--- src/rtl/pwr_est.sv ---
// I/Q window power estimator: windowed mean of i^2+q^2, log2 via leading-one + LUT, scaled to 0.125 dB.
// Optional PWR_EST_IIR_EN adds a first-order smoother on the dB output.
module pwr_est #(
    parameter int IQ_W     = 10,
    parameter int WIN_LOG2 = 8
) (
    input  logic                   clk,
    input  logic                   reset_n,
    input  logic                   est_ena,
    input  logic                   iq_val,
    input  logic signed [IQ_W-1:0] i_in,
    input  logic signed [IQ_W-1:0] q_in,
    output logic [2*IQ_W-1:0]      pwr_mean,
    output logic [8:0]             pwr_est_dB,
    output logic                   pwr_est_end
);
    localparam int PW = 2 * IQ_W;
    localparam int AW = PW + WIN_LOG2;
    localparam int EW = $clog2(PW);

    logic [AW-1:0]       acc_q, acc_d, acc_sum;
    logic [WIN_LOG2-1:0] cnt_q, cnt_d;
    logic [PW-1:0]       mean_q, mean_d;
    logic                s0_q, s0_d, s1_q, s2_q, end_q;
    logic [8:0]          log_q, log_d;
    logic [8:0]          x_q, x_d;
    logic [8:0]          db_q, db_d;

    logic signed [PW-1:0] i_ext, q_ext, i_sq, q_sq;
    logic [PW-1:0]        p;
    logic                 accept;

    // Squares are never negative and their sum cannot exceed 2^(PW-1).
    always_comb begin
        i_ext   = PW'(i_in);
        q_ext   = PW'(q_in);
        i_sq    = i_ext * i_ext;
        q_sq    = q_ext * q_ext;
        p       = i_sq + q_sq;
        accept  = est_ena & iq_val;
        acc_sum = acc_q + AW'(p);
    end

    always_comb begin
        acc_d  = acc_q;
        cnt_d  = cnt_q;
        mean_d = mean_q;
        s0_d   = 1'b0;
        if (!est_ena) begin
            acc_d = '0;
            cnt_d = '0;
        end else if (accept) begin
            if (&cnt_q) begin
                acc_d  = '0;
                cnt_d  = '0;
                mean_d = PW'(acc_sum >> WIN_LOG2);
                s0_d   = 1'b1;
            end else begin
                acc_d = acc_sum;
                cnt_d = cnt_q + 1'b1;
            end
        end
    end

    function automatic logic [3:0] log2_frac(input logic [3:0] m);
        case (m)
            4'd0:  log2_frac = 4'd0;
            4'd1:  log2_frac = 4'd1;
            4'd2:  log2_frac = 4'd3;
            4'd3:  log2_frac = 4'd4;
            4'd4:  log2_frac = 4'd5;
            4'd5:  log2_frac = 4'd6;
            4'd6:  log2_frac = 4'd7;
            4'd7:  log2_frac = 4'd8;
            4'd8:  log2_frac = 4'd9;
            4'd9:  log2_frac = 4'd10;
            4'd10: log2_frac = 4'd11;
            4'd11: log2_frac = 4'd12;
            4'd12: log2_frac = 4'd13;
            4'd13: log2_frac = 4'd14;
            default: log2_frac = 4'd15;
        endcase
    endfunction

    logic [PW+2:0] padded;
    logic [EW-1:0] lead_e;
    logic [3:0]    mant;

    // Padding on the right supplies the zero fill for mantissa bits when e < 4.
    always_comb begin
        padded = {mean_q[PW-2:0], 4'b0000};
        lead_e = '0;
        mant   = '0;
        for (int b = 0; b < PW; b++) begin
            if (mean_q[b]) begin
                lead_e = EW'(b);
                mant   = padded[b +: 4];
            end
        end
        if (mean_q == '0)
            log_d = '0;
        else
            log_d = 9'({lead_e, 4'b0000}) + 9'(log2_frac(mant));
        // 385/256 ~ 10*log10(2)*8/16, rounded to nearest.
        x_d = 9'((17'(log_q) * 17'd385 + 17'd128) >> 8);
    end

`ifdef PWR_EST_IIR_EN
    logic                first_q;
    logic signed [9:0]   diff, step;
    logic signed [10:0]  smooth;

    always_comb begin
        diff   = $signed({1'b0, x_q}) - $signed({1'b0, db_q});
        step   = diff >>> 2;
        smooth = $signed({2'b00, db_q}) + $signed({step[9], step});
        if (first_q)
            db_d = x_q;
        else if (smooth[10])
            db_d = '0;
        else if (smooth[9])
            db_d = 9'd511;
        else
            db_d = smooth[8:0];
    end

    always_ff @(posedge clk or negedge reset_n) begin
        if (!reset_n)
            first_q <= 1'b1;
        else if (!est_ena)
            first_q <= 1'b1;
        else if (s2_q)
            first_q <= 1'b0;
    end
`else
    always_comb db_d = x_q;
`endif

    always_ff @(posedge clk or negedge reset_n) begin
        if (!reset_n) begin
            acc_q  <= '0;
            cnt_q  <= '0;
            mean_q <= '0;
            s0_q   <= 1'b0;
            s1_q   <= 1'b0;
            s2_q   <= 1'b0;
            end_q  <= 1'b0;
            log_q  <= '0;
            x_q    <= '0;
            db_q   <= '0;
        end else begin
            acc_q  <= acc_d;
            cnt_q  <= cnt_d;
            mean_q <= mean_d;
            s0_q   <= s0_d;
            s1_q   <= est_ena & s0_q;
            s2_q   <= est_ena & s1_q;
            end_q  <= est_ena & s2_q;
            if (s0_q)
                log_q <= log_d;
            if (s1_q)
                x_q <= x_d;
            if (est_ena & s2_q)
                db_q <= db_d;
        end
    end

    assign pwr_mean    = mean_q;
    assign pwr_est_dB  = db_q;
    assign pwr_est_end = end_q;
endmodule

--- config.mk ---
export PLATFORM = asap7
export DESIGN_NAME = pwr_est
export DESIGN_NICKNAME = d
export VERILOG_FILES = /design/src/rtl/pwr_est.sv
export SDC_FILE = /design/constraint.sdc
export NUM_CORES = 1
export LEC_CHECK = 0
export BUFFER_PORTS_ARGS = -buffer_cell BUFx3_ASAP7_75t_R
export CAP_MARGIN = 15
export CELL_PAD_IN_SITES_DETAIL_PLACEMENT = 1
export CELL_PAD_IN_SITES_GLOBAL_PLACEMENT = 1
export CORE_MARGIN = 2
export CORE_UTILIZATION = 42
export CORNER = TC
export CTS_CLUSTER_DIAMETER = 15
export DETAILED_ROUTE_END_ITERATION = 8
export GPL_ROUTABILITY_DRIVEN = 0
export PLACE_DENSITY = 0.69
export SLEW_MARGIN = 15
export SYNTH_ARGS = -nofsm -noshare
export SYNTH_HDL_FRONTEND = slang
export SYNTH_SLANG_ARGS = --single-unit
--- constraint.sdc ---
# times in ps, capacitances in fF
create_clock -name clk -period 1596 [get_ports clk]
set_input_delay 0 -clock clk [delete_from_list [all_inputs] [get_ports clk]]
set_output_delay 0 -clock clk [all_outputs]
set_load 5 [all_outputs]
--- asap7_excerpts/config.mk ---
# From asap7/config.mk (excerpt)
# The design's config.mk overrides what is set with ?=.
export DONT_USE_CELLS          = *x1p*_ASAP7* *xp*_ASAP7*
export DONT_USE_CELLS          += SDF* ICG*
export MIN_ROUTING_LAYER       ?= M2
export MIN_CLK_ROUTING_LAYER   ?= M4
export MAX_ROUTING_LAYER       ?= M7
--- asap7_excerpts/tech.lef ---
# From asap7/lef/asap7_tech_1x_201209.lef (excerpt)
LAYER M1
  TYPE ROUTING ;
  DIRECTION VERTICAL ;
  PITCH 0.036 ;
  WIDTH 0.018 ;
END M1
LAYER M2
  TYPE ROUTING ;
  DIRECTION HORIZONTAL ;
  WIDTH 0.018 ;
  PITCH 0.045 0.036 ;
END M2
LAYER M3
  TYPE ROUTING ;
  DIRECTION VERTICAL ;
  PITCH 0.036 ;
  WIDTH 0.018 ;
END M3
LAYER M4
  TYPE ROUTING ;
  DIRECTION HORIZONTAL ;
  PITCH 0.048 ;
  WIDTH 0.024 ;
END M4
LAYER M5
  TYPE ROUTING ;
  DIRECTION VERTICAL ;
  PITCH 0.048 ;
  WIDTH 0.024 ;
END M5
LAYER M6
  TYPE ROUTING ;
  DIRECTION HORIZONTAL ;
  PITCH 0.064 ;
  WIDTH 0.032 ;
END M6
LAYER M7
  TYPE ROUTING ;
  DIRECTION VERTICAL ;
  PITCH 0.064 ;
  WIDTH 0.032 ;
  TYPE ROUTING ;
  DIRECTION VERTICAL ;
END M7
# From asap7/lef/asap7sc7p5t_28_R_1x_220121a.lef (excerpt)
SITE asap7sc7p5t
  CLASS CORE ;
  SIZE 0.054 BY 0.270 ;
END asap7sc7p5t
--- asap7_excerpts/setRC.tcl ---
# From asap7/setRC.tcl (excerpt)
# Resistance in kohm and capacitance in fF, per um of wire. Final timing uses extracted values instead.
set_layer_rc -layer M2 -resistance 4.62311E-02 -capacitance 1.84542E-01
set_layer_rc -layer M3 -resistance 3.63251E-02 -capacitance 1.53955E-01
set_layer_rc -layer M4 -resistance 2.03083E-02 -capacitance 1.89434E-01
set_layer_rc -layer M5 -resistance 1.93005E-02 -capacitance 1.71593E-01
set_layer_rc -layer M6 -resistance 1.18619E-02 -capacitance 1.76146E-01
set_layer_rc -layer M7 -resistance 1.25311E-02 -capacitance 1.47030E-01
set_wire_rc -signal -resistance 3.23151E-02 -capacitance 1.73323E-01
set_wire_rc -clock -resistance 5.13971E-02 -capacitance 1.44549E-01
--- asap7_excerpts/cells.lib ---
/* An excerpt, not the whole library; the values are those that the flow read. It holds, for a
   selection of cell families, the type with the most instances after synthesis of the first run. It
   also covers part of the worst setup path after synthesis of the first run. Some of that path's
   arcs have their delay table, with only the index points near the path's slews and loads. Where
   several tables fit an arc's edges, the slowest sets its delay; tables that set no delay on this
   path are left out. All files have the units and conditions of the first. Everything else is left
   out. */
/* asap7/lib/NLDM/asap7sc7p5t_AO_RVT_TT_nldm_211120.lib.gz */
library (asap7sc7p5t_AO_RVT_TT_nldm_211120) {
  delay_model : table_lookup;
  capacitive_load_unit (1,ff);
  leakage_power_unit : "1pW";
  time_unit : "1ps";
  voltage_unit : "1V";
  nom_temperature : 25;
  nom_voltage : 0.7;
  operating_conditions (PVT_0P7V_25C) {
    process : 1;
    temperature : 25;
    voltage : 0.7;
  }
  lu_table_template (delay_template_7x7_x1) {
    variable_1 : input_net_transition;
    variable_2 : total_output_net_capacitance;
  }
  cell (AOI22x1_ASAP7_75t_R) {
    area : 0.1458;
    pin (Y) {
      direction : output;
      function : "(!A1 * !B1) + (!A1 * !B2) + (!A2 * !B1) + (!A2 * !B2)";
      timing () {
        related_pin : "B1";
        timing_sense : negative_unate;
        timing_type : combinational;
        when : "(!A1 * A2 * B2)";
        cell_rise (delay_template_7x7_x1) {
          index_1 ("5, 10, 20");
          index_2 ("1.44, 2.88");
          values ( \
            "15.367, 20.9742", \
            "16.807, 22.4304", \
            "19.5234, 25.144" \
          );
        }
      }
    }
    pin (A1) {
      direction : input;
      capacitance : 1.07125;
    }
    pin (A2) {
      direction : input;
      capacitance : 1.20547;
    }
    pin (B1) {
      direction : input;
      capacitance : 0.977455;
    }
    pin (B2) {
      direction : input;
      capacitance : 1.12135;
    }
  }
}
/* asap7/lib/NLDM/asap7sc7p5t_INVBUF_RVT_TT_nldm_220122.lib.gz */
library (asap7sc7p5t_INVBUF_RVT_TT_nldm_211120) {
  lu_table_template (delay_template_7x7_x1) {
    variable_1 : input_net_transition;
    variable_2 : total_output_net_capacitance;
  }
  cell (BUFx2_ASAP7_75t_R) {
    area : 0.0729;
    pin (Y) {
      direction : output;
      function : "A";
      timing () {
        related_pin : "A";
        timing_sense : positive_unate;
        timing_type : combinational;
        cell_rise (delay_template_7x7_x1) {
          index_1 ("5, 10, 20, 40");
          index_2 ("5.76, 11.52");
          values ( \
            "26.5415, 38.1179", \
            "28.3809, 39.8884", \
            "31.5351, 43.0399", \
            "37.1229, 48.6769" \
          );
        }
      }
    }
    pin (A) {
      direction : input;
      capacitance : 0.534279;
    }
  }
  cell (INVx1_ASAP7_75t_R) {
    area : 0.04374;
    leakage_power () {
      value : 51.1588;
    }
    pin (Y) {
      direction : output;
      function : "!A";
    }
    pin (A) {
      direction : input;
      capacitance : 0.619928;
    }
  }
}
/* asap7/lib/NLDM/asap7sc7p5t_OA_RVT_TT_nldm_211120.lib.gz */
library (asap7sc7p5t_OA_RVT_TT_nldm_211120) {
  lu_table_template (delay_template_7x7_x1) {
    variable_1 : input_net_transition;
    variable_2 : total_output_net_capacitance;
  }
  cell (OA21x2_ASAP7_75t_R) {
    area : 0.10206;
    pin (Y) {
      direction : output;
      function : "(A1 * B) + (A2 * B)";
      timing () {
        related_pin : "B";
        timing_sense : positive_unate;
        timing_type : combinational;
        when : "(A1 * !A2)";
        cell_fall (delay_template_7x7_x1) {
          index_1 ("5, 10");
          index_2 ("1.44, 2.88");
          values ( \
            "16.9089, 19.8966", \
            "18.7101, 21.695" \
          );
        }
      }
    }
    pin (A1) {
      direction : input;
      capacitance : 0.554684;
    }
    pin (A2) {
      direction : input;
      capacitance : 0.584891;
    }
    pin (B) {
      direction : input;
      capacitance : 0.572654;
    }
  }
}
/* asap7/lib/NLDM/asap7sc7p5t_SIMPLE_RVT_TT_nldm_211120.lib.gz */
library (asap7sc7p5t_SIMPLE_RVT_TT_nldm_211120) {
  lu_table_template (delay_template_7x7_x1) {
    variable_1 : input_net_transition;
    variable_2 : total_output_net_capacitance;
  }
  cell (AND2x2_ASAP7_75t_R) {
    area : 0.08748;
    leakage_power () {
      value : 149.786;
    }
    pin (Y) {
      direction : output;
      function : "(A * B)";
    }
    pin (A) {
      direction : input;
      capacitance : 0.483326;
    }
    pin (B) {
      direction : input;
      capacitance : 0.526322;
    }
  }
  cell (AND4x1_ASAP7_75t_R) {
    area : 0.10206;
    pin (Y) {
      direction : output;
      function : "(A * B * C * D)";
      timing () {
        related_pin : "C";
        timing_sense : positive_unate;
        timing_type : combinational;
        cell_rise (delay_template_7x7_x1) {
          index_1 ("40, 80, 160");
          index_2 ("0.72, 1.44");
          values ( \
            "35.315, 39.5005", \
            "40.4174, 44.717", \
            "48.2409, 52.7504" \
          );
        }
      }
    }
    pin (A) {
      direction : input;
      capacitance : 0.59462;
    }
    pin (B) {
      direction : input;
      capacitance : 0.552521;
    }
    pin (C) {
      direction : input;
      capacitance : 0.549304;
    }
    pin (D) {
      direction : input;
      capacitance : 0.567779;
    }
  }
  cell (FAx1_ASAP7_75t_R) {
    area : 0.20412;
    leakage_power () {
      value : 212.189;
    }
    pin (CON) {
      direction : output;
      function : "(!A * !B) + (!A * !CI) + (!B * !CI)";
    }
    pin (SN) {
      direction : output;
      function : "(A * B * !CI) + (A * !B * CI) + (!A * B * CI) + (!A * !B * !CI)";
    }
    pin (A) {
      direction : input;
      capacitance : 1.82696;
    }
    pin (B) {
      direction : input;
      capacitance : 1.99671;
    }
    pin (CI) {
      direction : input;
      capacitance : 1.49446;
    }
  }
  cell (MAJx2_ASAP7_75t_R) {
    area : 0.13122;
    pin (Y) {
      direction : output;
      function : "(A * B) + (A * C) + (B * C)";
      timing () {
        related_pin : "B";
        timing_sense : positive_unate;
        timing_type : combinational;
        when : "(A * !C)";
        cell_fall (delay_template_7x7_x1) {
          index_1 ("5, 10, 20, 40");
          index_2 ("1.44, 2.88");
          values ( \
            "28.8012, 32.3722", \
            "30.0262, 33.5623", \
            "32.8872, 36.4411", \
            "39.22, 42.7396" \
          );
        }
      }
    }
    pin (A) {
      direction : input;
      capacitance : 0.597618;
    }
    pin (B) {
      direction : input;
      capacitance : 1.12771;
    }
    pin (C) {
      direction : input;
      capacitance : 0.95901;
    }
  }
  cell (OR4x1_ASAP7_75t_R) {
    area : 0.10206;
    pin (Y) {
      direction : output;
      function : "(A) + (B) + (C) + (D)";
      timing () {
        related_pin : "D";
        timing_sense : positive_unate;
        timing_type : combinational;
        cell_fall (delay_template_7x7_x1) {
          index_1 ("5, 10, 20");
          index_2 ("1.44, 2.88");
          values ( \
            "40.7448, 47.3437", \
            "41.7428, 48.3407", \
            "43.6281, 50.2253" \
          );
        }
      }
    }
    pin (A) {
      direction : input;
      capacitance : 0.596175;
    }
    pin (B) {
      direction : input;
      capacitance : 0.551855;
    }
    pin (C) {
      direction : input;
      capacitance : 0.547777;
    }
    pin (D) {
      direction : input;
      capacitance : 0.567232;
    }
  }
  cell (XOR2x2_ASAP7_75t_R) {
    area : 0.16038;
    pin (Y) {
      direction : output;
      function : "(A * !B) + (!A * B)";
      timing () {
        related_pin : "A";
        timing_sense : positive_unate;
        timing_type : combinational;
        when : "!B";
        cell_fall (delay_template_7x7_x1) {
          index_1 ("80, 160");
          index_2 ("1.44, 2.88, 5.76");
          values ( \
            "47.2866, 51.0769, 57.1851", \
            "60.94, 65.0795, 71.4726" \
          );
        }
      }
    }
    pin (A) {
      direction : input;
      capacitance : 0.920837;
    }
    pin (B) {
      direction : input;
      capacitance : 0.972031;
    }
  }
}
After elaboration in Yosys (flattened, before gate mapping)
Memory sizes are Yosys's and may differ from the RTL's.
Index checks and enable logic that the tools add are counted.
- logic and storage cells: 76
- bits in read-only memories: 64
- register bits after elaboration: 87
- output and inout port bits: 30
- bits of input ports: 24
- memories kept: 1
- memories (memory ; words ; width ; rd ports ; clocked after Yosys merged registers in ; write ports ; RTL line ; source):
    (name not given) ; 16 ; 4 ; 1 ; 0 ; 0 ; 66 ; case (m)
- bitwise logic cells: 4
- multipliers: 3
- $add $sub $neg: 5
- equal/unequal tests: 1
- reduce and logical (&&, ||, !) cells: 3
- mux-type cells: 49
- operator list (operator ; count):
    $mux W5 ; 18
    $mux W28 ; 3
    $mux W4 ; 20
    $mul A10 B10 Y20 ; 2
    $add A28 B20 Y28 ; 1
    $mux W8 ; 3
    $add A20 B20 Y20 ; 1
    $logic_not A20 Y1 ; 1
    $add A17 B8 Y17 const B ; 1
    $mul A9 B9 Y17 const B ; 1
    $reduce_and A10 Y1 ; 1
    $add A9 B4 Y9 ; 1
    $mux W9 ; 1
    $add A8 B1 Y8 const B ; 1
    $reduce_and A8 Y1 ; 1
    $and A1 B1 Y1 ; 4
    $mux W1 ; 4
    $ne A2 B1 Y1 const B ; 1

Depth between registers and ports, before layout
Gate-level depths: netlist of the first run.
An unclocked memory read counts as a cell.
- depth after elaboration: 23
- depth in mapped cells: 31
- gate-level depth less buffers: 30

Worst setup path after synthesis of the first run
Ideal clock, no wire load.
- kind: in2reg
- from: input port q_in[1]
- to: register acc_q[26]
- data required time: 1574.7 ps
- library setup time: 21.3 ps
- slack: 597.2 ps
- path buffers: 2
- cell stages on the path: 27
- arrival time: 977.4 ps
- cell sequence: BUFx2 -> BUFx2 -> AND2x2 -> FAx1 -> INVx1 -> FAx1 -> INVx1 -> FAx1 -> INVx1 -> FAx1 -> INVx1 -> FAx1 -> INVx1 -> FAx1 -> FAx1 -> XOR2x2 -> OR4x1 -> AOI22x1 -> XNOR2x2 -> MAJx2 -> OA21x2 -> AO21x1 -> AO22x2 -> MAJx2 -> OAI21x1 -> AND4x1 -> AO221x1
- cells in the longest elaborated chain, start to end: 6
- RTL lines (item ; RTL line ; source):
    from (decl) ; 12 ; input logic signed [IQ_W-1:0] q_in,
    $mul A10 B10 Y20 ; 38 ; q_sq = q_ext * q_ext;
    $add A20 B20 Y20 ; 39 ; p = i_sq + q_sq;
    $add A28 B20 Y28 ; 41 ; acc_sum = acc_q + AW'(p);
    $mux W28 ; 53 ; if (&cnt_q) begin
    $mux W28 ; 52 ; end else if (accept) begin
    $mux W28 ; 49 ; if (!est_ena) begin
    to (signal assigned) ; 141 ; acc_q <= '0;
    to (signal assigned) ; 152 ; acc_q <= acc_d;
    to (decl) ; 21 ; logic [AW-1:0] acc_q, acc_d, acc_sum;
No other way between the ends. The select of a mux whose other input is x is not followed.
A chain may end at the register's enable or synchronous reset.

Worst setup path after layout of the first run
- from: input port q_in[0]
- to: register acc_q[26]
Same word-level chain as after synthesis.

Use of the excerpt's cells after synthesis of the first run
- instances and area (cell ; count ; area (sq um)):
    INVx1 ; 346 ; 15.134
    FAx1 ; 152 ; 31.026
    AND2x2 ; 128 ; 11.197
    BUFx2 ; 79 ; 5.759
    OA21x2 ; 69 ; 7.042
    MAJx2 ; 40 ; 5.249
    XOR2x2 ; 33 ; 5.293
    OR4x1 ; 20 ; 2.041
    AND4x1 ; 18 ; 1.837
    AOI22x1 ; 5 ; 0.729
    types not in the excerpt (38) ; 713 ; 105.224
    all cells ; 1603 ; 190.531

Cell delays on the worst setup path before layout of the first run
Ideal clock, no wire load.
- kind: in2reg
- input arrival: 0.0 ps
- arc by arc (cell ; arc ; edges ; slew at the input (ps) ; output load (fF) ; cell delay (ps) ; arrival at the output (ps)):
    BUFx2 ; A to Y ; rise to rise ; 0.0 ; 7.14 ; 27.5 ; 27.5
    BUFx2 ; A to Y ; rise to rise ; 34.8 ; 6.34 ; 36.8 ; 64.3
    AND2x2 ; B to Y ; rise to rise ; 31.8 ; 3.56 ; 32.2 ; 96.5
    FAx1 ; B to CON ; rise to fall ; 21.2 ; 0.62 ; 20.2 ; 116.7
    FAx1 ; CON to SN ; fall to rise ; 23.2 ; 0.62 ; 16.7 ; 133.4
    INVx1 ; A to Y ; rise to fall ; 34.0 ; 1.49 ; 16.7 ; 150.1
    FAx1 ; CI to CON ; fall to rise ; 18.3 ; 2.00 ; 32.8 ; 183.0
    FAx1 ; CON to SN ; rise to fall ; 54.5 ; 0.62 ; 19.5 ; 202.5
    INVx1 ; A to Y ; fall to rise ; 24.2 ; 1.49 ; 16.6 ; 219.1
    FAx1 ; CI to SN ; rise to fall ; 19.4 ; 0.62 ; 38.8 ; 258.0
    INVx1 ; A to Y ; fall to rise ; 30.2 ; 2.00 ; 20.6 ; 278.6
    FAx1 ; B to SN ; rise to fall ; 24.9 ; 0.62 ; 40.7 ; 319.3
    [6 not listed] ; -- ; -- ; -- ; -- ; -- ; --
    XOR2x2 ; A to Y ; fall to fall ; 88.9 ; 0.57 ; 46.5 ; 647.4
    OR4x1 ; D to Y ; fall to fall ; 11.4 ; 1.49 ; 42.2 ; 689.6
    AOI22x1 ; B1 to Y ; fall to rise ; 19.6 ; 1.95 ; 21.4 ; 711.1
    XNOR2x2 ; B to Y ; rise to fall ; 29.4 ; 3.62 ; 45.3 ; 756.3
    MAJx2 ; B to Y ; fall to fall ; 19.3 ; 0.57 ; 30.5 ; 786.8
    OA21x2 ; B to Y ; fall to fall ; 9.5 ; 1.02 ; 17.7 ; 804.5
    AO21x1 ; A1 to Y ; fall to fall ; 10.0 ; 0.58 ; 20.6 ; 825.1
    AO22x2 ; B2 to Y ; fall to fall ; 9.1 ; 1.93 ; 27.7 ; 852.7
    MAJx2 ; C to Y ; fall to fall ; 13.5 ; 2.06 ; 31.3 ; 884.0
    OAI21x1 ; A1 to Y ; fall to rise ; 14.7 ; 6.64 ; 36.5 ; 920.5
    AND4x1 ; C to Y ; rise to rise ; 63.9 ; 0.48 ; 36.9 ; 957.4
    AO221x1 ; C to Y ; rise to rise ; 13.4 ; 0.56 ; 20.0 ; 977.4
- arrival time: 977.4 ps
- data required time: 1574.7 ps
- slack: 597.2 ps

==> flow_results.org, run 1 <==
** Status
- The flow ran to the end, and the final reports show no timing, DRC or antenna violations.

** Floorplanning
- Overall die area :: approximately 640 µm²
- The floorplan step set the die width to between 20 and 30 µm.
- Std cell rows :: 78
- The floorplan step set the die height to 25.3 µm.
- Floorplan core area :: between 400 and 500 µm²
- Number of top-level design ports :: 54
- The initial utilization of the core area, before any placement, comes to a little over two fifths.

** Route
- Routed vias :: approximately 13000
- M3 WL post-DR :: between 2000 and 2500 µm
- Detailed routing placed a total of 209 µm of wire on M4.
- Using the TritonRoute via totals, the vias-per-cell ratio works out to about 7.
- Total routed wirelength :: between 4000 and 5000 µm
- M2 Wirelength :: between 1500 and 2000 µm
- For this run, design rule violations remaining after detail routing come to 0.
- Number of routed nets with antenna violations :: 0
- Routed wire per std cell :: ~2.2 µm
- Pre-Repair DR Iteration Count :: 4
- In this run, the number of DRC markers left after iteration 0 of detailed routing was between 300 and 400.

** STA
- Slew @ Worst Pin :: approximately 240 ps
- Number of setup violations in the final report :: 0
- The number of failing hold endpoints at the final stage came to 0.
- Fmax :: 945 MHz
- Slew margin rel. :: a little over a quarter
- The worst path in the final design needs a cycle of 1058 ps, including I/O delays and setup.
- Post-route setup TNS :: 0 ps
- The max-slew violation count was 0.
- Setup repair after global routing left no endpoint under its margin.
- Period Utilization, post-route :: 66.3%
- Final setup skew :: 4.85 ps

** Job
- Across the run, the number of max-cap violations was 0.

** Clocking
- Clock-pin slew was measured on the worst setup and hold paths at 28 ps.
- Hold repair after CTS inserted 11 buffers.
- For the worst-skew pair, the clock arrives at the later sink with an insertion delay of a little under 70 ps.
- Number of CTS-inserted buffers :: 9
- Gates resized during post-CTS repair numbered 0.
- No sink is reached through more buffers than the 2 on the longest clock path.
- Once the clock tree was built, the setup fixing pass inserted 0 buffers.
- The H-tree was split into 3 levels.
- TritonCTS clock tree :: done
- The tree is rooted in a BUFx4.
- Number of clock sinks seen by CTS :: between 80 and 90

** Logic synthesis
- Post-synthesis sequential area ratio :: ~17%
- Synthesis produced 1603 cells.
- Yosys warnings :: 1
- Post-synthesis average cell area :: between 0.1 and 0.15 µm²
- The netlist uses 48 different library cells.
- Dominant register cell in the synthesized netlist :: DFFASRHQNx1
- Summed over its instances, the top area cell type makes up 17.3% of the synthesized netlist area.
- Library cell with the largest summed area after synthesis :: DFFASRHQNx1
- Biggest area contributors in the synthesized netlist :: DFFASRHQNx1 17%, FAx1 16%, XNOR2x2 9.3%
- The mapped netlist covers about 190 µm².
- Synthesis-stage register bit count :: 87
- For this run, asynchronously set or reset flops after synthesis account for 100%.

** Critical path
- Worst path bufs/invs :: 7
- Kind of start point of the critical path :: input port
- The largest single stage delay on the critical path is between 100 and 150 ps.
- CP Data Arrival Time :: between 1000 and 1500 ps
- By startpoint and endpoint, the worst setup path is classified as in2reg.
- Master of the slowest instance on the critical path :: FAx1
- The kind of cell with the highest combined delay along the critical path is adder cells.
- R2R Setup Slk :: roughly 860 ps
- CP endpoint kind :: flip-flop
- Critical Path RT :: ~1600 ps
- The cell that appears most often on the critical path is FAx1.
- Worst-path maximum fanout :: 22

** Finish
- In the final layout, flip-flops and latches occupy approximately 33 µm².
- Antenna fix cells :: 0
- Compared with the post-synthesis result, the final layout area differs by 5.07%.
- After routing the design area is about 200 µm².
- Total area of multi-input combinational cells :: between 100 and 150 µm²
- Cells fill 44.8% of the core in the end.
- Counting the fill cells in the layout gives between 2000 and 3000.
- Proportion of layout cells with a drive suffix above 1 :: between 30% and 40%
- For this run, the post-layout net count is around 1900.

** Global routing
- The first global-routing pass estimated ~6600 µm of wire.
- Global routing used 0.938% of the available M4 tracks.
- For this run, global-route usage on M2 was measured as 17.3%.
- Overall global routing resource usage :: approximately 7.8%
- Global routing used approximately 18% of the available M3 tracks.
- Number of global-route vias before repair :: between 10000 and 15000
- Maximum number of pins on one net before global-route repair :: 68
- GRT Residual Overflow :: 0
- Most used routing layer :: M3

** Placement
- Detailed placement finished with a half-perimeter wire length of 3370 µm.
- Total of buffers placed on input and output ports :: 53
- In this run the cell area measured after placement is 198 µm².

** Min path
- The tightest min-delay check is of the in2async type.
worst min-delay path: cells and delay by family:
kind	cells	cell delay, ps
buffers and inverters	5	110
layout by cell type, fill, tap and decap left out, drive strengths merged, types with 2 or more instances in the layout:
cell type | netlist | layout
AO21 | 107 | 107
XNOR2 | 125 | 125
OR3 | 37 | 37
OA222 | 2 | 2
OAI22 | 15 | 15
AOI21 | 21 | 21
DFFASRHQN | 87 | 87
AND2 | 128 | 128
OA211 | 20 | 20
AND3 | 50 | 50
AO221 | 20 | 20
AND4 | 20 | 20
TIEHI | 1 | 87
AOI211 | 6 | 6
AND5 | 5 | 5
NOR3 | 2 | 2
MAJ | 40 | 40
OA22 | 4 | 4
XOR2 | 36 | 36
OR2 | 22 | 22
AO22 | 10 | 10
AO211 | 3 | 3
NOR2 | 31 | 31
AO32 | 18 | 18
OAI21 | 21 | 21
FA | 152 | 152
AO31 | 2 | 2
OR4 | 20 | 20
NAND3 | 4 | 4
BUF | 79 | 75
OA21 | 69 | 69
AOI221 | 2 | 2
NAND2 | 85 | 85
INV | 349 | 355
OR5 | 3 | 3
AOI22 | 5 | 5
cell usage after synthesis (all sizes together), types with 4 or more instances:
| library cell | number |
|---|---|
| OR4 | 20 |
| OAI22 | 15 |
| OR2 | 22 |
| AND5 | 5 |
| NAND2 | 85 |
| OA22 | 4 |
| XOR2 | 36 |
| OAI21 | 21 |
| XNOR2 | 125 |
| DFFASRHQN | 87 |
| AND2 | 128 |
| AND4 | 20 |
| AOI22 | 5 |
| AO32 | 18 |
| AND3 | 50 |
| INV | 349 |
| OA211 | 20 |
| MAJ | 40 |
| BUF | 79 |
| NAND3 | 4 |
| AO21 | 107 |
| AOI211 | 6 |
| AO22 | 10 |
| AO221 | 20 |
| AOI21 | 21 |
| OA21 | 69 |
| FA | 152 |
| NOR2 | 31 |
| OR3 | 37 |
per-stage QoR:
stage                     instances  worst slack [ps]  hold WS [ps]
after floorplan                1689               597         -21.2
after detailed placement       1821               475          7.46
final                          1847               538          6.19
after global routing           1847               486          1.76
after CTS                      1847               534          1.02
after global placement         1821               497          7.95
final timing paths:
kind / startpoint / end / depth (start not counted)
max: q_in[0] / acc_q[26] / 27
min: reset_n / pwr_est_end / 5
max reg2reg: acc_q[0] / acc_q[26] / 24
min reg2reg: acc_q[0] / acc_q[0] / 1
max in group asynchronous: reset_n / acc_q[20] / 5
min in group clk: est_ena / cnt_q[3] / 4
kinds of logic after synthesis:
logic type      share of synthesized area, %
fa+ha+maj                               19.0
simple gates                            19.5
xor+xnor                                13.7
flops                                   17.3
buf+inv                                 11.1
compound gates                          19.4
other cells                           0.0230
registers in the layout (all words and copies together), names as in the netlist:
signal and cells:
pwr_est_dB 9, s2_q 1, s0_q 1, db_d 9
log_q 9, cnt_q 8, acc_q 28, pwr_est_end 1
s1_q 1, pwr_mean 20
final cells by class:
cell class | count | share of cell area (%)
Multi-Input combinational cell | 1087 | 68.2
Sequential cell | 87 | 16.5
Inverter | 349 | 7.65
Timing Repair Buffer | 66 | 2.80
Tap cell | 156 | 2.27
Tie cell | 87 | 1.90
Clock buffer | 9 | 0.459
Clock inverter | 6 | 0.284
layer usage:
metal,share of wire (%),vias to the layer above
M1,-,4858
M5,1.4,0
M3,56,446
M2,37,7777
M6,0,0
M4,5.1,41
M7,0,-
Power of run 1 is not shown: default switching activity piles up to over one toggle a cycle in this logic, so the estimate is an artifact.
==> run 2, diff against run 1 <==
--- a/config.mk
+++ b/config.mk
@@ -15,7 +15,7 @@
 export CTS_CLUSTER_DIAMETER = 15
 export DETAILED_ROUTE_END_ITERATION = 8
 export GPL_ROUTABILITY_DRIVEN = 0
-export PLACE_DENSITY = 0.69
+export PLACE_DENSITY = 0.72
 export SLEW_MARGIN = 15
 export SYNTH_ARGS = -nofsm -noshare
 export SYNTH_HDL_FRONTEND = slang
==> constraint.sdc (replaced) <==
# times in ps, capacitances in fF
create_clock -name clk -period 890 [get_ports clk]
set_input_delay 0 -clock clk [delete_from_list [all_inputs] [get_ports clk]]
set_output_delay 0 -clock clk [all_outputs]
set_load 5 [all_outputs]
==> run 2 against run 1 <==
The run now ends with setup timing unresolved. Routed wire length grew 6.5%. Setup slack lost 550 ps. Worst hold slack gained 1.1 ps. Global-route usage grew 0.49 points. Core utilization grew 6.0 points.
==> flow_results.org, run 2 (synthesis results as in run 1) <==
** Status
- Outcome :: finished, violations left (was completed)
- The checks that failed: setup timing.

** STA
- The final clock skew was 5.48 ps (was 4.85 ps).
- Slew @ Worst Pin :: 236 ps (about the same)
- The total setup violations reported at the end of the flow is 15 (was 0).
- Post-route setup TNS :: -114 ps (was 0 ps)
- The number of failing hold endpoints at the final stage is 0 (unchanged).
- The max-slew violation count came to 0 (unchanged).
- Fmax :: roughly 1100 MHz
- The final worst slack is -14.7 ps (was 538 ps).
- The worst hold slack came to 7.32 ps (was 6.19 ps).
- Counting I/O delays and the setup requirement, the final critical path takes between 900 and 1000 ps.
- The normalized max-slew margin is 26.2% (was 26.3%).
- The worst path uses 102% of the clock period.
- RSZ-0062 raised after global routing: yes (was no).

** Critical path
- The arrival time at the worst endpoint was 953 ps (was 1106 ps).
- Critical Path RT :: 938 ps (was 1644 ps)
- The kind of end point of the critical path is a flip-flop (unchanged).
- Kind of start point of the critical path :: input port (unchanged)
- Worst-path maximum fanout :: 8 (was 22)
- CP Class :: in2reg (unchanged)

** Global routing
- GRT Residual Overflow :: 0 (unchanged)
- The first-pass GRT wire length came to 7120 µm (was 6650 µm).
- Overall global routing resource usage :: 8.25% (was 7.75%)
- Number of global-route vias before repair :: 14561 (was 12814)
- Maximum number of pins on one net before global-route repair :: 63 (was 68)

** Floorplanning
- Std cell rows :: 78 (unchanged)
- Vert. Die Dim :: 25.3 µm (unchanged)
- Overall die area :: 640 µm² (unchanged)
- The top-level port count was 54 (unchanged).
- The core outline area came to 447 µm² (unchanged).
- Chip width :: 25.3 µm (unchanged)
- Starting density of the core :: 42.6% (unchanged)

** Finish
- The count of filler cells inserted in the layout is 3198 (was 2971).
- Number of nets in the finished design :: 2133 (was 1863)
- Leading cell types in the layout, fill and taps excluded :: 340 x INVx1, 295 x BUFx3, 152 x FAx1 (was 346 x INVx1, 152 x FAx1, 128 x AND2x2)
- The commonest non-fill, non-tap cell in the layout was INVx1 (unchanged).
- The relative area change from synthesis to final layout came to 19.2% (was 5.07%).
- The end-of-flow core utilization was 50.8% (was 44.8%).
- The number of flip-flops in the largest register was 28 (unchanged).
- The most flop-heavy register was acc_q (unchanged).
- Proportion of layout cells with a drive suffix above 1 :: 41.5% (was 31.4%)
- The number of diodes added for antenna fixing is 0 (unchanged).

** Route
- The via density per instance is 6.77 (was 7.10).
- The via total after detailed routing is 14337 (was 13122).
- The remaining antenna violation count after routing is 0 (unchanged).
- The mean routed wirelength per cell came to 2.06 µm (was 2.22 µm).
- Number of violations reported at the end of detailed-routing iteration 0 :: 279 (was 380)
- The length of the first detailed-routing pass in iterations was 4 (unchanged).
- Number of design rule violations left after detail routing :: 0 (unchanged)
- Total routed wirelength :: 4370 µm (was 4110 µm)

** Clocking
- Number of CTS-inserted buffers :: 9 (unchanged)
- Source-to-sink clock delay at the later pin of the worst-skew pair :: 68 ps (was 67 ps)
- The largest buffer count on any clock path was 2 (unchanged).
- TritonCTS clock tree :: done (unchanged)
- The cell at the root of the clock tree is BUFx4 (unchanged).
- Depth of the CTS H-tree :: 3 (unchanged)
- Number of clock sinks seen by CTS :: 87 (unchanged)
- Clk slew on worst S/H paths :: 26 ps (was 28 ps)

** Placement
- Placed wire-length estimate :: 3720 µm (was 3370 µm)
- Worst setup timing slack at the placement stage :: -116 ps (was 475 ps)
- Total of buffers placed on input and output ports :: 53 (unchanged)

** Job
- The number of maximum-capacitance violations was 0 (unchanged).

** Min path
- The type of the tightest min-delay check was in2reg (was in2async).
-- run 2: final cells by class --
class                           count  area, µm²  area share [%]
Clock buffer                       11       1.33           0.584
Clock inverter                      4      0.335           0.148
Inverter                          349       15.4            6.80
Multi-Input combinational cell   1088        138            60.6
Sequential cell                    87       33.0            14.5
Tap cell                          156       4.55            2.00
Tie cell                           87       3.81            1.68
Timing Repair Buffer              335       31.2            13.7
-- run 2: what timing repair did --
item,CTS,global route
hold buffers,10,1
pin swaps,61,53
endpoints found under the setup margin,16,22
cloned,1,0
resized for setup,37,7
endpoints found under the hold margin,44,1
setup buffers,18,7
-- run 2: final timing paths --
kind | cells after the start | slack (ps) | start | to
max | 27 | -15 | q_in[1] | acc_q[27]
min | 4 | 7 | est_ena | cnt_q[3]
max reg2reg | 24 | 169 | acc_q[0] | pwr_mean[18]
min reg2reg | 1 | 57 | acc_q[0] | acc_q[0]
max in group asynchronous | 5 | 812 | reset_n | db_d[6]
min in group asynchronous | 5 | 12 | reset_n | pwr_mean[6]
-- run 2: metrics by stage --
step | cells | instance area (µm²)
4_1_cts | 2109 | 226
6_report | 2117 | 227
3_5_place_dp | 2065 | 221
2_1_floorplan | 1689 | 198
5_1_grt | 2117 | 227
3_3_place_gp | 2065 | 221
-- run 2: layer usage --
layer	track usage [%]	routed length, µm
M2	17.6	1580
M3	19.8	2530
M4	0.765	214
M5	1.17	51
M6	0	0
M7	0	0
-- run 2: critical path: stages --
cell and delay, ps:
BUFx6f 17, BUFx3 20, BUFx4f 23, XNOR2x2 32, XNOR2x2 36, NAND2x1 15
INVx2 15, FAx1 67, FAx1 96, FAx1 60, INVx1 22, FAx1 39
INVx1 17, FAx1 72, XOR2x2 46, XNOR2x1 28, OR4x1 44, AOI22x1 23
XNOR2x2 46, XOR2x1 17, AND4x1 36, AO221x1 30, AO21x2 23, MAJx2 29
AND4x2 37, XNOR2x1 24, AO32x2 32
Power of run 2 is left out for the same reason.
==> run 3, diff against run 2 <==
--- a/config.mk
+++ b/config.mk
@@ -7,15 +7,13 @@
 export LEC_CHECK = 0
 export BUFFER_PORTS_ARGS = -buffer_cell BUFx3_ASAP7_75t_R
 export CAP_MARGIN = 15
-export CELL_PAD_IN_SITES_DETAIL_PLACEMENT = 1
-export CELL_PAD_IN_SITES_GLOBAL_PLACEMENT = 1
 export CORE_MARGIN = 2
 export CORE_UTILIZATION = 42
 export CORNER = TC
 export CTS_CLUSTER_DIAMETER = 15
 export DETAILED_ROUTE_END_ITERATION = 8
 export GPL_ROUTABILITY_DRIVEN = 0
-export PLACE_DENSITY = 0.72
+export PLACE_DENSITY = 0.59
 export SLEW_MARGIN = 15
 export SYNTH_ARGS = -nofsm -noshare
 export SYNTH_HDL_FRONTEND = slang
==> run 3 against run 2 <==
Final area about the same. Clock skew fell by 0.97 ps. Critical path depth grew 3. Via count fell by 1.6%. Global-route usage fell by 0.57 points. Non-clock buffer count decreased by 6. Critical path type unchanged. Core utilization hardly changed. Sequential cell count unchanged. Setup slack worse by 18 ps. The run still ends with setup timing unresolved. Worst hold slack worse by 5.8 ps.
==> flow_results.org, run 3 (synthesis results as in run 1) <==
** Floorplanning
- The starting utilization of the core area is 42.6% (unchanged).
- The core outline area is 447 µm² (unchanged).
- Vert. Die Dim :: 25.3 µm (unchanged)
- The top-level port count came to 54 (unchanged).
- The number of placement rows came to 78 (unchanged).
- The floorplan die width was 25.3 µm (unchanged).
- Overall die area :: 640 µm² (unchanged)

** STA
- Slew margin rel. :: 25.7% (was 26.2%)
- The max-slew violation count was 0 (unchanged).
- Fmax :: 1080 MHz (was 1110 MHz)
- Time the final worst path needs with I/O delays and setup :: 923 ps (was 905 ps)
- The total setup violations reported at the end of the flow is 14 (was 15).
- The number of failing hold endpoints at the final stage is 0 (unchanged).
- Period Utilization, post-route :: 104% (was 102%)
- Final WS setup :: -32.5 ps (was -14.7 ps)
- The final clock skew came to 4.51 ps (was 5.48 ps).
- RSZ-0062 raised after global routing :: yes (unchanged)
- Slew @ Worst Pin :: 238 ps (was 236 ps)

** Global routing
- Number of global-route vias before repair :: 13897 (was 14561)
- The pin count of the biggest net entering global routing is 52 (was 63).
- GR Util M2 :: 17.1% (was 17.6%)
- The total global-route track usage came to 7.67% (was 8.25%).
- Most used routing layer :: M3 (unchanged)
- The total congestion overflow was 0 (unchanged).
- The M3 capacity usage during global routing was 17.6% (was 19.8%).
- The first-pass GRT wire length is 6670 µm (was 7120 µm).
- M4 global-route usage :: 0.915% (was 0.765%)

** Critical path
- The cell repeated most along the worst path is FAx1 (unchanged).
- Delay of the slowest critical-path stage :: 71 ps (was 96 ps)
- The top fanout value on the critical path is 6 (was 8).
- CP Class :: in2reg (unchanged)
- The arrival time at the worst endpoint is 984 ps (was 953 ps).
- The worst path required time came to 952 ps (was 938 ps).
- The kind of end point of the critical path is a flip-flop (unchanged).
- The sort of element at the start of the critical path is an input port (unchanged).
- The critical path's slowest cell was FAx1 (unchanged).

** Clocking
- TritonCTS clock tree :: done (unchanged)
- The largest buffer count on any clock path is 2 (unchanged).
- The clock latency on the worst-skew pair came to 67 ps (was 68 ps).
- The number of clock sinks seen by CTS came to 87 (unchanged).
- Number of CTS-inserted buffers :: 9 (unchanged)
- Root Buffer :: BUFx4 (unchanged)
- The register clock-pin slew on the reported worst setup and hold paths was 27 ps (was 26 ps).
- Depth of the CTS H-tree :: 3 (unchanged)

** Route
- The sum of routed wire length over all layers was 4010 µm (was 4370 µm).
- Pre-Repair DR Iteration Count :: 4 (unchanged)
- Number of routed nets with antenna violations :: 0 (unchanged)
- Routed wire per std cell :: 1.90 µm (was 2.06 µm)
- Via count normalized by instance count :: 6.68 (was 6.77)
- Number of design rule violations left after detail routing :: 0 (unchanged)
- The DRC marker count from the first detailed-route iteration was 276 (was 279).
- The via total after detailed routing came to 14114 (was 14337).

** Finish
- The proportion of layout cells with a drive suffix above 1 was 41.3% (was 41.5%).
- The most flop-heavy register was acc_q (unchanged).
- Number of nets in the finished design :: 2127 (was 2133)
- The number of diodes added for antenna fixing is 0 (unchanged).
- The commonest non-fill, non-tap cell in the layout is INVx1 (unchanged).
- The post-route cell area came to 227 µm² (about the same).
- Leading cell types in the layout, fill and taps excluded :: 339 x INVx1, 289 x BUFx3, 152 x FAx1 (was 340 x INVx1, 295 x BUFx3, 152 x FAx1)
- The relative area change from synthesis to final layout was 19.2% (about the same).
- Flip-flop count of the largest register, all copies and words added :: 28 (unchanged)

** Placement
- Post-detailed-placement cell area :: 220 µm² (was 221 µm²)
- The placed wire-length estimate is 3420 µm (was 3720 µm).
- Total of buffers placed on input and output ports :: 53 (unchanged)

** Min path
- Worst min-delay path category :: in2async (was in2reg)

** Job
- The number of maximum-capacitance violations is 0 (unchanged).

** Status
- Violations in the final reports: setup timing (unchanged).
- Outcome :: finished, violations left (unchanged)
run 3: cell types whose count changed in the layout (fill, tap and decap cells not counted), sizes merged:
| cell | before | now |
|---|---|---|
| INV | 353 | 354 |
| CKINVDC | 0 | 1 |
| BUF | 346 | 339 |
run 3: layout make-up:
cell class,count,area (µm²)
Clock buffer,10,1.09
Inverter,349,15.5
Fill cell,2442,220
Sequential cell,87,33.0
Multi-Input combinational cell,1088,137
Tap cell,156,4.55
Timing Repair Buffer,329,31.0
Tie cell,87,3.81
Clock inverter,6,0.729
run 3: routing by layer:
layer / part of all wire, % / routed length, µm / vias to the layer above
M4: 5.4 / 217 / 39
M6: 0 / 0 / 0
M5: 1.6 / 63 / 0
M1: - / - / 5396
M7: 0 / 0 / -
M2: 37 / 1500 / 8185
M3: 56 / 2230 / 494
run 3: path summary, 6_finish.rpt:
path,startpoint,to,slack (ps),cells past startpoint
worst max-delay path,q_in[0],pwr_mean[18],-33,30
worst min-delay path,reset_n,acc_q[25],2,4
worst max register to register,acc_q[0],pwr_mean[18],170,24
worst min register to register,acc_q[0],acc_q[0],57,1
max in group asynchronous,reset_n,pwr_est_end,837,4
min in group clk,est_ena,cnt_q[3],7,4
run 3: critical path, delay by kind of cell:
kind	cells	cell delay (ps)
AOI/OAI and AO/OA	6	169
and+or+nand+nor	4	130
buffers and inverters	8	167
adders and majority gates	9	390
xor gates and xnor gates	3	121
run 3: repair_timing:
item | in CTS | in global routing
endpoints found under the hold margin | 54 | 1
endpoints found under the setup margin | 20 | 22
resized for setup | 26 | 26
pin swaps | 73 | 29
hold buffers | 8 | 1
cloned | 2 | 0
setup buffers | 16 | 5
run 3: stage by stage:
step	std cells	hold slack, ps	utilization (%)	setup TNS (ps)	setup WS (ps)
floorplan	1689	-21.2	-	-971	-69.8
global placement	2064	18.9	49.3	-2506	-127
detailed placement	2064	19.5	49.3	-2746	-137
CTS	2106	1.54	50.5	-216	-23.5
global route	2112	2.24	50.8	-695	-56.5
finish	2112	1.53	50.8	-297	-32.5
Power of run 3 is left out for the same reason.
